==> config.mk <==
export PLATFORM = asap7
export DESIGN_NAME = ula_arbiter_flat
export DESIGN_NICKNAME = d
export VERILOG_FILES = /design/src/rtl/ula_arbiter_if.sv /design/src/rtl/ula_arbiter.sv /design/src/flat_wrapper.sv
export SDC_FILE = /design/constraint.sdc
export NUM_CORES = 1
export LEC_CHECK = 0
export ABC_CLOCK_PERIOD_IN_PS = 1255
export BUFFER_PORTS_ARGS = -buffer_cell BUFx2_ASAP7_75t_R
export CAP_MARGIN = 20
export CORE_ASPECT_RATIO = 0.6
export CORE_MARGIN = 2
export CORE_UTILIZATION = 50
export CORNER = WC
export CTS_CLUSTER_SIZE = 8
export DETAILED_ROUTE_END_ITERATION = 8
export PLACE_DENSITY_LB_ADDON = 0.2
export SYNTH_ARGS = -nofsm -noshare
export SYNTH_HDL_FRONTEND = slang
export SYNTH_SLANG_ARGS = --single-unit
==> constraint.sdc <==
# times in ps, capacitances in fF
create_clock -name clock -period 1255 [get_ports clock]
set_clock_uncertainty 15 [all_clocks]
set_input_delay 0 -clock clock [delete_from_list [all_inputs] [get_ports clock]]
set_output_delay 0 -clock clock [all_outputs]
set_load 0.5 [all_outputs]
==> src/rtl/ula_arbiter_if.sv <==
// Bundles the requester, ULA and response signals of the ULA arbiter.
// The slave modport is the arbiter; the master modport is everything around it.
interface ula_arbiter_if #(
    parameter int DATA_W = 32
);
    logic [1:0]        req_valid;
    logic [1:0]        req_ready;
    logic [3:0]        req_op0;
    logic [DATA_W-1:0] req_a0;
    logic [DATA_W-1:0] req_b0;
    logic [3:0]        req_op1;
    logic [DATA_W-1:0] req_a1;
    logic [DATA_W-1:0] req_b1;

    logic [3:0]        ula_op;
    logic [DATA_W-1:0] ula_inA;
    logic [DATA_W-1:0] ula_inB;
    logic [DATA_W-1:0] ula_result;
    logic              ula_zero;

    logic              rsp_valid;
    logic              rsp_ready;
    logic              rsp_id;
    logic [DATA_W-1:0] rsp_result;
    logic              rsp_zero;
    logic              rsp_illegal;

    modport slave (
        input  req_valid, req_op0, req_a0, req_b0, req_op1, req_a1, req_b1,
        input  ula_result, ula_zero, rsp_ready,
        output req_ready, ula_op, ula_inA, ula_inB,
        output rsp_valid, rsp_id, rsp_result, rsp_zero, rsp_illegal
    );

    modport master (
        output req_valid, req_op0, req_a0, req_b0, req_op1, req_a1, req_b1,
        output ula_result, ula_zero, rsp_ready,
        input  req_ready, ula_op, ula_inA, ula_inB,
        input  rsp_valid, rsp_id, rsp_result, rsp_zero, rsp_illegal
    );
endinterface

==> src/rtl/ula_arbiter.sv <==
// Round-robin share of one ULA between the core datapath (0) and the TBE/aux unit (1).
// One operation in flight: operands are held on the ULA for the op latency, then the result is returned.
module ula_arbiter #(
    parameter int DATA_W     = 32,
    parameter int DIV_CYCLES = 4,
    parameter int MUL_CYCLES = 2
) (
    input  logic          clock,
    input  logic          reset,
    ula_arbiter_if.slave  bus,
    output logic [1:0]    state_dbg
);
    // Handshakes: a transfer happens on a rising edge where valid && ready are both high;
    // valid never waits on ready, and a raised rsp_valid holds its payload until taken.

    typedef enum logic [1:0] {
        IDLE = 2'd0,
        EXEC = 2'd1,
        RESP = 2'd2
    } state_t;

    localparam logic [3:0] OP_IDLE    = 4'b1111;
    localparam logic [3:0] OP_MAX_LEG = 4'b1011;

    state_t     state;
    logic       last_grant;
    logic       id;
    logic [3:0] cnt;
    logic [1:0] grant;

    function automatic logic [3:0] lat_m1(input logic [3:0] op);
        case (op)
            4'b0000: return 4'(DIV_CYCLES - 1);
            4'b0001: return 4'(MUL_CYCLES - 1);
            default: return 4'd0;
        endcase
    endfunction

    always_comb begin
        grant = 2'b00;
        if (state == IDLE) begin
            case (bus.req_valid)
                2'b01:   grant = 2'b01;
                2'b10:   grant = 2'b10;
                2'b11:   grant = last_grant ? 2'b01 : 2'b10;
                default: grant = 2'b00;
            endcase
        end
    end

    assign bus.req_ready = grant;
    assign state_dbg     = state;

    always_ff @(posedge clock) begin
        if (reset) begin
            state           <= IDLE;
            last_grant      <= 1'b1;
            id              <= 1'b0;
            cnt             <= 4'd0;
            bus.ula_op      <= OP_IDLE;
            bus.ula_inA     <= '0;
            bus.ula_inB     <= '0;
            bus.rsp_valid   <= 1'b0;
            bus.rsp_result  <= '0;
            bus.rsp_zero    <= 1'b0;
            bus.rsp_id      <= 1'b0;
            bus.rsp_illegal <= 1'b0;
        end else begin
            case (state)
                IDLE: begin
                    if (grant[0] && bus.req_valid[0]) begin
                        bus.ula_op  <= bus.req_op0;
                        bus.ula_inA <= bus.req_a0;
                        bus.ula_inB <= bus.req_b0;
                        last_grant  <= 1'b0;
                        id          <= 1'b0;
                        cnt         <= lat_m1(bus.req_op0);
                        state       <= EXEC;
                    end else if (grant[1] && bus.req_valid[1]) begin
                        bus.ula_op  <= bus.req_op1;
                        bus.ula_inA <= bus.req_a1;
                        bus.ula_inB <= bus.req_b1;
                        last_grant  <= 1'b1;
                        id          <= 1'b1;
                        cnt         <= lat_m1(bus.req_op1);
                        state       <= EXEC;
                    end
                end
                EXEC: begin
                    if (cnt != 4'd0) begin
                        cnt <= cnt - 4'd1;
                    end else begin
                        bus.rsp_result  <= bus.ula_result[DATA_W-1:0];
                        bus.rsp_zero    <= bus.ula_zero;
                        bus.rsp_illegal <= (bus.ula_op > OP_MAX_LEG);
                        bus.rsp_id      <= id;
                        bus.rsp_valid   <= 1'b1;
                        state           <= RESP;
                    end
                end
                RESP: begin
                    // Parking the ULA on 1111 keeps its output at 0 between operations.
                    if (bus.rsp_ready) begin
                        bus.rsp_valid <= 1'b0;
                        bus.ula_op    <= OP_IDLE;
                        state         <= IDLE;
                    end
                end
                default: state <= IDLE;
            endcase
        end
    end
endmodule

==> src/flat_wrapper.sv <==
// flat-port wrapper written by rule: the top's interface ports become plain ports
module ula_arbiter_flat 
#(
    parameter int DATA_W     = 32,
    parameter int DIV_CYCLES = 4,
    parameter int MUL_CYCLES = 2
)
  (clock, reset, state_dbg, bus_req_valid, bus_req_op0, bus_req_a0, bus_req_b0, bus_req_op1, bus_req_a1, bus_req_b1, bus_ula_result, bus_ula_zero, bus_rsp_ready, bus_req_ready, bus_ula_op, bus_ula_inA, bus_ula_inB, bus_rsp_valid, bus_rsp_id, bus_rsp_result, bus_rsp_zero, bus_rsp_illegal);
  ula_arbiter_if #(.DATA_W(DATA_W)) bus_i ();
  input  logic clock;
  input  logic reset;
  output logic [1:0] state_dbg;
  input wire logic [$bits(bus_i.req_valid)-1:0] bus_req_valid;
  input wire logic [$bits(bus_i.req_op0)-1:0] bus_req_op0;
  input wire logic [$bits(bus_i.req_a0)-1:0] bus_req_a0;
  input wire logic [$bits(bus_i.req_b0)-1:0] bus_req_b0;
  input wire logic [$bits(bus_i.req_op1)-1:0] bus_req_op1;
  input wire logic [$bits(bus_i.req_a1)-1:0] bus_req_a1;
  input wire logic [$bits(bus_i.req_b1)-1:0] bus_req_b1;
  input wire logic [$bits(bus_i.ula_result)-1:0] bus_ula_result;
  input wire logic [$bits(bus_i.ula_zero)-1:0] bus_ula_zero;
  input wire logic [$bits(bus_i.rsp_ready)-1:0] bus_rsp_ready;
  output wire logic [$bits(bus_i.req_ready)-1:0] bus_req_ready;
  output wire logic [$bits(bus_i.ula_op)-1:0] bus_ula_op;
  output wire logic [$bits(bus_i.ula_inA)-1:0] bus_ula_inA;
  output wire logic [$bits(bus_i.ula_inB)-1:0] bus_ula_inB;
  output wire logic [$bits(bus_i.rsp_valid)-1:0] bus_rsp_valid;
  output wire logic [$bits(bus_i.rsp_id)-1:0] bus_rsp_id;
  output wire logic [$bits(bus_i.rsp_result)-1:0] bus_rsp_result;
  output wire logic [$bits(bus_i.rsp_zero)-1:0] bus_rsp_zero;
  output wire logic [$bits(bus_i.rsp_illegal)-1:0] bus_rsp_illegal;
  assign bus_i.req_valid = bus_req_valid;
  assign bus_i.req_op0 = bus_req_op0;
  assign bus_i.req_a0 = bus_req_a0;
  assign bus_i.req_b0 = bus_req_b0;
  assign bus_i.req_op1 = bus_req_op1;
  assign bus_i.req_a1 = bus_req_a1;
  assign bus_i.req_b1 = bus_req_b1;
  assign bus_i.ula_result = bus_ula_result;
  assign bus_i.ula_zero = bus_ula_zero;
  assign bus_i.rsp_ready = bus_rsp_ready;
  assign bus_req_ready = bus_i.req_ready;
  assign bus_ula_op = bus_i.ula_op;
  assign bus_ula_inA = bus_i.ula_inA;
  assign bus_ula_inB = bus_i.ula_inB;
  assign bus_rsp_valid = bus_i.rsp_valid;
  assign bus_rsp_id = bus_i.rsp_id;
  assign bus_rsp_result = bus_i.rsp_result;
  assign bus_rsp_zero = bus_i.rsp_zero;
  assign bus_rsp_illegal = bus_i.rsp_illegal;
  ula_arbiter #(.DATA_W(DATA_W), .DIV_CYCLES(DIV_CYCLES), .MUL_CYCLES(MUL_CYCLES)) u_core (.clock(clock), .reset(reset), .bus(bus_i), .state_dbg(state_dbg));
endmodule
Word-level counts from Yosys, hierarchy flattened
Index checks and enable logic that the tools add are counted.
{"block": "totals", "rom_bits": 0, "reg_bits": 112, "latch_bits": 0, "ramBits": 0, "mem_count": 0, "out_inout_bits": 108}
{"block": "op_classes", "shift": 0, "eq_ne": 11, "n_addsub": 1, "muxes": 27, "magnitude_cmp": 1, "bitwise": 1, "n_div": 0, "multipliers": 0, "n_reduce_logical": 16}
{"operator": "$mux W32", "count": 4}
{"operator": "$mux W4", "count": 6}
{"operator": "$pmux W4 S2", "count": 2}
{"operator": "$mux W2", "count": 6}
{"operator": "$pmux W2 S3", "count": 2}
{"operator": "$reduce_and A3 Y1", "count": 4}
{"operator": "$eq A4 B1 Y1 const B", "count": 2}
{"operator": "$logic_not A4 Y1", "count": 2}
{"operator": "$pmux W2 S2", "count": 2}
{"operator": "$reduce_bool A2 Y1", "count": 4}
{"operator": "$eq A2 B2 Y1 const B", "count": 3}
{"operator": "$eq A2 B1 Y1 const B", "count": 2}
{"operator": "$gt A4 B4 Y1 const B", "count": 1}
{"operator": "$mux W1", "count": 4}
{"operator": "$ne A2 B2 Y1 const B", "count": 2}
{"operator": "$reduce_and A2 Y1", "count": 2}
{"operator": "$reduce_bool A4 Y1", "count": 1}
{"operator": "$sub A4 B1 Y4 const B", "count": 1}
{"operator": "$ne A3 B3 Y1 const B", "count": 1}
{"operator": "$logic_and A1 B1 Y1", "count": 2}
{"operator": "$logic_not A2 Y1", "count": 1}
{"operator": "$ne A2 B1 Y1 const B", "count": 1}
{"operator": "$pmux W1 S2", "count": 1}
{"operator": "$not A1 Y1", "count": 1}

Longest topological paths before layout
Gate-level depths: netlist of the first run.
{"block": "depth", "depth_word": 7, "ltp_mapped": 9, "ltp_nobuf": 6}

Worst setup path after synthesis of the first run
Ideal clock, no wire load.
{"block": "synth_path", "path_type": "reg-to-reg", "from": "register u_core.state[1] (netlist: u_core.state_dbg[1])", "to": "register u_core.bus.ula_inB[10] (netlist name)", "t_arrival_ps": 409.4, "path_slack_ps": 822.1, "path_stages_with_launch": 10, "synth_period_minus_slack_ps": 432.9, "required_ps": 1231.5, "path_cell_list": "DFFHQNx1 -> BUFx6f -> AND2x4 -> NAND3x2 -> INVx5 -> BUFx6f -> AND2x2 -> OR3x1 -> OA211x2 -> BUFx2"}
{"block": "synth_between", "elab_chain_len": 5, "elab_cells_between_ends": 7}
{"item": "start, declared", "line": "ula_arbiter.sv:25", "rtl": "state_t state;"}
{"item": "start signal, assigned", "line": "ula_arbiter.sv:56", "rtl": "state <= IDLE;"}
{"item": "start signal, assigned", "line": "ula_arbiter.sv:78", "rtl": "state <= EXEC;"}
{"item": "start signal, assigned", "line": "ula_arbiter.sv:86", "rtl": "state <= EXEC;"}
{"item": "$logic_not A2 Y1 (*)", "line": "ula_arbiter.sv:41, ula_arbiter.sv:69"}
{"item": "$mux W2", "line": "ula_arbiter.sv:41", "rtl": "if (state == IDLE) begin"}
{"item": "$logic_and A1 B1 Y1 (on tied branches)", "line": "ula_arbiter.sv:79, ula_arbiter.sv:71"}
{"item": "$reduce_bool A2 Y1 (no source line)"}
{"item": "$reduce_and A2 Y1 (no source line)"}
Every way passes the cells marked *; elsewhere a longest branch is shown, timed or not.
A chain may end at the register's enable or synchronous reset.

Final worst setup path of the first run
{"block": "layout_path", "from": "register u_core.state[1] (netlist: u_core.state_dbg[1])", "to": "register u_core.cnt[0]"}
{"block": "layout_between", "elab_chain_len": 5, "elab_cells_between_ends": 11}
{"item": "$logic_not A2 Y1", "line": "ula_arbiter.sv:41, ula_arbiter.sv:69"}
{"item": "$mux W2", "line": "ula_arbiter.sv:41"}
{"item": "$logic_and A1 B1 Y1 (on tied branches)", "line": "ula_arbiter.sv:79, ula_arbiter.sv:71"}
{"item": "$ne A3 B3 Y1 (no source line) / $mux W4 (equally long branches)"}
{"item": "$reduce_and A3 Y1 (no source line) / $pmux W4 S2 (equally long branches)"}
{"item": "end signal, assigned", "line": "ula_arbiter.sv:77", "rtl": "cnt <= lat_m1(bus.req_op0);"}
{"item": "end signal, assigned", "line": "ula_arbiter.sv:85", "rtl": "cnt <= lat_m1(bus.req_op1);"}
{"item": "end signal, assigned", "line": "ula_arbiter.sv:91", "rtl": "cnt <= cnt - 4'd1;"}
{"item": "end, declared", "line": "ula_arbiter.sv:28", "rtl": "logic [3:0] cnt;"}
Parallel ways exist; a longest one is shown, timed or not.

==> flow_summary_export.csv, run 1 <==
group,metric,value,unit
power,seqPwrFrac,38.3,%
critical_path,r2r_end,"u_core.cnt[0]",
critical_path,r2r_cells,9,
synth,yosys_warnings,1,
critical_path,start_kind,"register",
synth,async_reset_ff_share,0,%
layout,final_cells,1340,
clock_network,clock_sinks,112,
clock_network,clockBufferDepth,2,
synth,syn_area_per_cell,0.115,µm²
drt,drt_iter0_markers,168,
synth,synth_common_cells,"131 x AND2x2, 112 x DFFHQNx1, 112 x INVx1",
synth,synthesis.nets,935,
drt,drtAntennaViolNets,0,
sta,fin_crit,698,ps
power,p_int,208,µW
floorplan,core,170,µm²
critical_path,r2r_slack,557,ps
placed_design,placedInstanceArea,98.6,µm²
synth,synthesis.instances,761,
layout,nets,1435,
synth,synth_area,87.6,µm²
worst_hold_path,hold_path.class,"in -> reg",
global_route,grt.overflow.total,0,
drt,vias_per_cell,6.35,
layout,fin_util,74.7,%
sta,fmax,1430,MHz
drt,m2Wirelength,930,µm
worst_hold_path,hold_end,"u_core.bus.ula_inB[3]",
floorplan,die_x,21.1,µm
drt,m3_length,1200,µm
synth,yosysMostFrequentCell,"AND2x2",
power,p_clk_share,15.8,%
clock_network,cts_hold_buf,200,
synth,synth_top_area_share,37.3,%
drt,dr_wl_m4,406,µm
placed_design,hpwl,1780,µm
power,peakVddDrop,0.000885,V
sta,setup_viol,0,
critical_path,endpoint_kind,"register",
clock_network,clockRootBuffer,"BUFx4",
sta,period_share,55.6,%
clock_network,htreeDepth,3,
sta,slew_violations,0,
critical_path,crit_required,1326,ps
critical_path,arrival,769,ps
floorplan,placementRows,37,
critical_path,r2r-start,"u_core.state_dbg[1]",
layout,drive_above_1_share,73.4,%
drt,via_count,8503,
floorplan,dieArea,300,µm²
power,combPwrFrac,46.0,%
floorplan,io_pins,282,
flow_run,cap_viol_max_count,0,
clock_network,clkTransAtPathRegs,55,ps
drt,drc,0,
critical_path,path_max_fanout,72,
global_route,grt_max_degree,73,
status,outcome,"complete, no violations",
placed_design,place_inst,972,
layout,antenna_cells,0,
layout,syn_to_final_growth,44.9,%
global_route,grt_pass1_vias,6967,
sta,slew-limit-headroom,17.6,%
synth,ys.flop_type,"DFFHQNx1",
clock_network,cts_resized,0,
worst_hold_path,hp-start,"bus_req_b1[3]",
critical_path,worstSetupPathType,"reg -> reg",
power,p_leak,1640,nW
power,switching_share,31.3,%
synth,synth_cell_types,28,
clock_network,numCtsBuffers,9,
sta,rsz0062_at_grt,"false",
placed_design,port_buffers,281,
worst_hold_path,hold_depth,5,
power,power.switching,95.2,µW
drt,wl_per_cell,2.08,µm
sta,tns,0,ps
floorplan,fp.dieH,14.3,µm
placed_design,routabilityCongestion,0.561,
sta,worstMarginPinSlew,264,ps
synth,synth_seq_cells,112,
drt,drtPass1Iterations,3,
sta,hold_viol,0,
global_route,grt_pass1_wl,3790,µm
synth,synth_top_area_cell,"DFFHQNx1",
drt,wl,2780,µm
synth,seq_area_frac_synth,37.3,%
layout,final_cell_area,127,µm²
floorplan,initial_core_util,51.5,%
synth,synth.area.top_cells,"DFFHQNx1 37%, OA211x2 13%, AND2x2 13%",
global_route,grt_usage,9.87,%
clock_network,clock_latency,104,ps
clock_network,cts_setup_buffers,0,
power,p_per_area,2400,nW/µm²
clock_network,cts_tree,"built",
## how the worst max path moves through the flow
stage / startpoint / endpoint / slack [ps] / depth (start not counted)
6_report: u_core.state_dbg[1] / u_core.cnt[0] / 557 / 9
2_1_floorplan: u_core.state_dbg[1] / u_core.bus.ula_inB[10] / 822 / 9
4_1_cts: u_core.state_dbg[1] / u_core.cnt[0] / 571 / 9
3_5_place_dp: u_core.state_dbg[1] / u_core.bus.ula_inA[28] / 633 / 6
3_3_place_gp: u_core.state_dbg[1] / u_core.bus.ula_inA[28] / 639 / 6
5_1_grt: u_core.state_dbg[1] / u_core.cnt[0] / 529 / 9
## area by class of cell
| cell class | count | area (µm²) |
|---|---|---|
| Sequential cell | 112 | 32.7 |
| Multi-Input combinational cell | 386 | 37.8 |
| Clock buffer | 9 | 0.919 |
| Fill cell | 801 | 43.1 |
| Tap cell | 74 | 2.16 |
| Clock inverter | 7 | 1.74 |
| Inverter | 114 | 5.10 |
| Timing Repair Buffer | 638 | 46.5 |
## per-stage QoR
step	setup WS, ps	total power [mW]	hold slack (ps)
floorplan	822	0.214	2.81
global placement	639	0.228	35.1
detailed placement	633	0.228	34.9
CTS	571	0.288	-24.9
global route	529	0.315	0.250
finish	557	0.305	2.79
## kinds of logic (layout without fill, tap and decap cells)
family | after synthesis | count (layout) | synth area share [%]
and+or+nand+nor | 264 | 264 | 26.9
DFF | 112 | 112 | 37.3
AOI/OAI and AO/OA | 122 | 122 | 16.3
buffers and inverters | 263 | 768 | 19.6
## flip-flops by register name (all words and copies together), names as in the netlist, 2 cells and up
register               flops
u_core.bus.ula_op          4
u_core.state_dbg           2
u_core.bus.ula_inB        32
u_core.bus.ula_inA        32
u_core.cnt                 4
u_core.bus.rsp_result     32
## routing by layer
layer | global-route usage [%] | vias up | part of all wire (%)
M7 | 0 | - | 0
M2 | 20.5 | 4302 | 33
M5 | 6.18 | 2 | 9.0
M4 | 6.14 | 200 | 15
M3 | 16.4 | 659 | 43
M6 | 0 | 0 | 0
M1 | - | 3340 | -
## cells in the final DEF (no fill, tap or decap), types with 2 or more instances in the layout
master / synthesis / layout
CKINVDCx8: 0 / 2
INVx5: 1 / 2
BUFx2: 107 / 637
INVx6: 0 / 2
OR3x1: 71 / 71
AOI21x1: 6 / 6
OR4x1: 3 / 3
BUFx4: 0 / 9
DFFHQNx1: 112 / 112
OAI21x1: 2 / 2
NAND2x1: 17 / 17
AO21x1: 4 / 4
AO32x1: 4 / 4
INVx1: 112 / 110
NOR2x1: 3 / 3
AND2x2: 131 / 131
OA21x2: 4 / 4
OA211x2: 100 / 100
OR2x2: 33 / 33
INVx2: 1 / 2
## power groups by stage
| stage | logic, mW | clock network, mW | registers, mW |
|---|---|---|---|
| floorplan | 0.0950 | 0 | 0.119 |
| finish | 0.140 | 0.0480 | 0.117 |
| global placement | 0.108 | 0 | 0.120 |
| CTS | 0.124 | 0.0482 | 0.116 |
| global route | 0.147 | 0.0500 | 0.117 |
| detailed placement | 0.108 | 0 | 0.120 |
## critical path: stages, from the launching register on
cell and delay (ps):
DFFHQNx1 125, AND2x4 57, NAND3x2 122, INVx5 133, OR3x1 64, BUFx2 31, AO21x1 32, BUFx2 30
AOI221x1 21, BUFx2 33
No activity file was read; power rests on OpenSTA's default activity.
==> run 2, diff against run 1 <==
Settings changed: ABC_CLOCK_PERIOD_IN_PS 1255 to 570, CORE_UTILIZATION 50 to 45.
Clock period 1255 ps to 570 ps, I/O delays scaled along.
==> run 2 against run 1 <==
Clock power grew 150%. Utilization shrank 6.9 points. Largest power group unchanged. Via count shrank 1.2%. Critical endpoint is now u_core.bus.ula_op[2].
==> flow_summary_export.csv, run 2 (synthesized netlist as in run 1, its figures left out) <==
group,metric,value,unit
status,outcome,"complete, no violations",
clock_network,clkTransAtPathRegs,48,ps
layout,antenna_cells,0,
clock_network,cts_setup_buffers,0,
drt,drt_iter0_markers,174,
drt,drtPass1Iterations,4,
critical_path,cp_num_buf_inv,4,
global_route,grt_pass1_wl,3720,µm
floorplan,io_pins,282,
sta,fmax,1820,MHz
clock_network,clock_sinks,112,
clock_network,clock_latency,101,ps
worst_hold_path,hold_path.class,"in -> reg",
floorplan,die_x,22.0,µm
drt,drtAntennaViolNets,0,
floorplan,initial_core_util,46.4,%
power,p_leak,1660,nW
power,peakVddDrop,0.00192,V
critical_path,r2r_end,"u_core.bus.ula_op[2]",
critical_path,r2r-start,"u_core.state_dbg[1]",
drt,drc,0,
floorplan,fp.dieH,14.8,µm
sta,tns,0,ps
critical_path,r2r_slack,21,ps
floorplan,core,189,µm²
placed_design,routabilityCongestion,0.563,
drt,wl_per_cell,2.02,µm
layout,syn_to_final_growth,46.1,%
global_route,grt.overflow.total,0,
global_route,grt_max_degree,73,
critical_path,arrival,616,ps
critical_path,start_kind,"register",
floorplan,dieArea,326,µm²
layout,final_common_cell,"BUFx2",
layout,final_cell_mix,"654 x BUFx2, 131 x AND2x2, 112 x DFFHQNx1",
global_route,grt_pass1_vias,6949,
placed_design,place_inst,980,
placed_design,hpwl,1790,µm
layout,final_cells,1361,
clock_network,clockRootBuffer,"BUFx4",
critical_path,slowest_delay,124,ps
critical_path,crit_family,"buffers and inverters",
sta,setup_viol,0,
worst_hold_path,hold_end,"u_core.bus.ula_inB[17]",
critical_path,path_max_fanout,42,
placed_design,port_buffers,281,
sta,rsz0062_at_grt,"false",
clock_network,numCtsBuffers,9,
critical_path,worstSetupPathType,"reg -> reg",
clock_network,cts_tree,"built",
critical_path,r2r_cells,9,
global_route,grt_usage,9.07,%
drt,wl,2750,µm
drt,via_count,8401,
sta,period_share,96.2,%
critical_path,cp.depth,9,
layout,fin_util,67.7,%
clock_network,clockBufferDepth,2,
flow_run,cap_viol_max_count,0,
sta,hold_viol,0,
worst_hold_path,hold_depth,5,
placed_design,placedInstanceArea,99.1,µm²
critical_path,slowest_stage,"DFFHQNx1",
clock_network,cts_resized,0,
critical_path,crit_required,637,ps
clock_network,cts_hold_buf,203,
clock_network,htreeDepth,3,
worst_hold_path,hp-start,"bus_req_b0[17]",
sta,worstMarginPinSlew,199,ps
drt,vias_per_cell,6.17,
layout,reg_top3,"u_core.bus.rsp_result: 32 flops, u_core.bus.ula_inA: 32 flops, u_core.bus.ula_inB: 32 flops",
critical_path,endpoint_kind,"register",
floorplan,placementRows,39,
critical_path,path_common_cell,"BUFx2",
layout,final_cell_area,128,µm²
layout,nFillCells,964,
critical_path,crit_path_cell_trace,"AND2x4 > NAND3x2 > BUFx3 > NAND2x1 > BUFx2 > AO32x1 > BUFx2 > NAND2x1 > BUFx2",
layout,drive_above_1_share,73.7,%
power,fin_total_pwr,679,µW
layout,nets,1452,
sta,slew_violations,0,
power,p_per_area,5310,nW/µm²
sta,slew-limit-headroom,37.8,%
sta,fin_crit,549,ps
-- run 2: cell count changes in the layout (fill, tap and decap cells not counted) --
cell          change
CKINVDCx8         -2
BUFx4f            +1
CKINVDCx9p33      -1
BUFx2            +17
BUFx24            +2
INVx6             -2
INVx3             +1
BUFx3             +1
CKINVDCx6p67      -1
BUFx6f            +1
-- run 2: where the power goes --
group	switching (mW)	total (mW)	internal (mW)	leakage (nW)
combinational	0.123	0.305	0.180	1310
sequential	0.0121	0.256	0.244	315
clock	0.0610	0.118	0.0565	41.3
total	0.196	0.679	0.481	1660
-- run 2: final cells by class --
type	count	area [µm²]	share of cell area, %
repair buffers	655	47.9	37.4
multi-input cells	386	37.8	29.5
flip-flops and latches	112	32.7	25.5
inverters	114	5.10	3.99
well taps	78	2.27	1.78
clock buffers	14	2.06	1.61
clock inverters	2	0.175	0.137
-- run 2: per-stage QoR --
stage          hold WS (ps)  setup WS, ps
6_report               5.61          21.5
5_1_grt              -0.765          8.19
4_1_cts               -23.1          38.7
3_5_place_dp           35.1           104
3_3_place_gp           34.8           106
2_1_floorplan          2.81           137
-- run 2: per-layer routing --
layer	GRT usage [%]	part of all wire [%]	wire length, µm
M2	19.1	34	930
M7	0	0	0
M4	5.35	13	361
M6	0	0	0
M3	15.9	45	1230
M5	4.61	8.1	224
-- run 2: worst register-to-register path, stage delays in order, from the launching register on --
cell	delay, ps
DFFHQNx1	124
AND2x4	57
NAND3x2	33
BUFx3	92
NAND2x1	45
BUFx2	37
AO32x1	45
BUFx2	31
NAND2x1	16
BUFx2	34
-- run 2: how the worst max path moves through the flow --
stage | slack, ps | endpoint | startpoint
final | 21 | u_core.bus.ula_op[2] | u_core.state_dbg[1]
after CTS | 39 | u_core.bus.ula_op[1] | u_core.state_dbg[1]
after global placement | 106 | u_core.bus.ula_inA[2] | u_core.state_dbg[1]
after global routing | 8 | u_core.bus.ula_op[2] | u_core.state_dbg[1]
after detailed placement | 104 | u_core.bus.ula_inB[17] | u_core.state_dbg[1]
after floorplan | 137 | u_core.bus.ula_inB[14] | u_core.state_dbg[1]
==> run 3, diff against run 2 <==
Settings changed: CORE_ASPECT_RATIO 0.6 to default, SLEW_MARGIN from default to 25.
==> run 3 against run 2 <==
Total power down 3.2%. Count of clock-buffer cells in the layout down 2. Register-to-register slack better by 15 ps. Worst setup slack better by 15 ps. Largest power group unchanged. Critical path type unchanged. Critical endpoint unchanged. Global-route usage about the same.
==> flow_summary_export.csv, run 3 (synthesized netlist as in run 1, its figures left out) <==
group,metric,value,unit
drt,via_count,7949,
floorplan,dieArea,322,µm²
drt,m3_length,1120,µm
layout,final_cells,1271,
global_route,grt_max_degree,73,
sta,hold_viol,0,
critical_path,slowest_stage,"DFFHQNx1",
layout,syn_to_final_growth,37.7,%
drt,drt_iter0_markers,185,
global_route,grt_pass1_wl,3750,µm
status,outcome,"complete, no violations",
sta,fin_crit,533,ps
clock_network,clockRootBuffer,"BUFx4",
drt,drc,0,
layout,antenna_cells,0,
layout,regArea,32.7,µm²
sta,worstMarginPinSlew,223,ps
critical_path,endpoint_kind,"register",
floorplan,die_x,17.9,µm
clock_network,htreeDepth,3,
drt,m2Wirelength,904,µm
clock_network,clock_latency,98,ps
sta,slew_violations,0,
floorplan,initial_core_util,45.8,%
drt,vias_per_cell,6.25,
layout,nets,1338,
sta,slew-limit-headroom,30.2,%
sta,setup_viol,0,
drt,drtPass1Iterations,3,
sta,fmax,1880,MHz
critical_path,crit_path_cell_trace,"AND2x4 > NAND3x2 > BUFx3 > NAND2x1 > BUFx2 > AO32x1 > BUFx2 > NAND2x1 > BUFx2",
layout,fin_util,63.1,%
global_route,grt_usage,9.07,%
sta,hold_slack,3.97,ps
power,p_per_area,5450,nW/µm²
layout,multi_input_area,37.8,µm²
sta,rsz0062_at_grt,"false",
clock_network,clkTransAtPathRegs,53,ps
clock_network,numCtsBuffers,9,
critical_path,slowest_delay,123,ps
layout,nFillCells,1001,
global_route,grt_pass1_vias,7221,
clock_network,cts_tree,"built",
global_route,grt.overflow.total,0,
clock_network,clockBufferDepth,2,
placed_design,hpwl,1770,µm
power,peakVddDrop,0.00214,V
placed_design,port_buffers,281,
critical_path,path_common_cell,"BUFx2",
critical_path,crit_required,640,ps
critical_path,start_kind,"register",
layout,drive_above_1_share,71.2,%
drt,dr_wl_m4,319,µm
drt,drtAntennaViolNets,0,
sta,tns,0,ps
placed_design,routabilityCongestion,0.560,
layout,final_cell_mix,"535 x BUFx2, 131 x AND2x2, 112 x DFFHQNx1",
floorplan,core,191,µm²
critical_path,path_max_fanout,46,
layout,final_common_cell,"BUFx2",
flow_run,cap_viol_max_count,0,
sta,period_share,93.5,%
drt,wl,2560,µm
floorplan,io_pins,282,
floorplan,fp.dieH,17.9,µm
critical_path,arrival,604,ps
layout,reg_top3,"u_core.bus.rsp_result: 32 flops, u_core.bus.ula_inA: 32 flops, u_core.bus.ula_inB: 32 flops",
power,p_leak,1540,nW
floorplan,placementRows,51,
placed_design,place_inst,1003,
drt,wl_per_cell,2.02,µm
clock_network,clock_sinks,112,
critical_path,worstSetupPathType,"reg -> reg",
worst_hold_path,hold_path.class,"in -> reg",
-- run 3: routing by layer --
metal  vias to the layer above  global-route usage [%]  share of wire (%)
M1                        3146                       -                  -
M2                        4033                    18.9                 35
M3                         589                    16.7                 44
M4                         179                    4.18                 12
M5                           2                    4.88                8.5
M6                           0                       0                  0
M7                           -                       0                  0
-- run 3: through the flow --
| step | total power, mW | setup slack, ps | instance area [µm²] |
|---|---|---|---|
| final | 0.657 | 36.8 | 121 |
| after global routing | 0.680 | 18.8 | 121 |
| after CTS | 0.649 | 41.7 | 117 |
| after detailed placement | 0.501 | 97.3 | 99.7 |
| after global placement | 0.501 | 100 | 99.7 |
| after floorplan | 0.471 | 137 | 87.6 |
-- run 3: area by class of cell --
cell class,count,area share (%)
clock buffer,12,1.58
clock inverter,4,0.448
inverter,114,4.23
multi-input combinational,386,31.3
sequential,112,27.1
tap,102,2.47
timing repair buffer,541,32.8
-- run 3: timing repair --
| item | 4_1_cts | 5_1_grt |
|---|---|---|
| setup buffers | 0 | 0 |
| hold buffers | 205 | 47 |
| gates resized for setup | 0 | 0 |
| endpoints found under the hold margin | 109 | 32 |
-- run 3: critical path, delay by kind of cell, from the launching register on --
family / cells / cell delay (ps)
buffers and inverters: 4 / 194
flip-flops: 1 / 123
AND/OR/NAND/NOR: 4 / 132
AO/OA/AOI/OAI: 1 / 45
-- run 3: power breakdown --
part	internal [mW]	total (mW)	leakage, nW	switching [mW]
clock	0.0554	0.119	41.6	0.0633
sequential	0.244	0.256	315	0.0121
combinational	0.165	0.282	1180	0.116
total	0.464	0.657	1540	0.191
-- run 3: final timing paths --
path,startpoint,to,slack (ps),cells after the start
max,u_core.state_dbg[1],u_core.bus.ula_op[2],37,9
min,bus_ula_result[7],u_core.bus.rsp_result[7],4,5
max reg2reg,u_core.state_dbg[1],u_core.bus.ula_op[2],37,9
min reg2reg,u_core.cnt[3],u_core.cnt[3],79,2
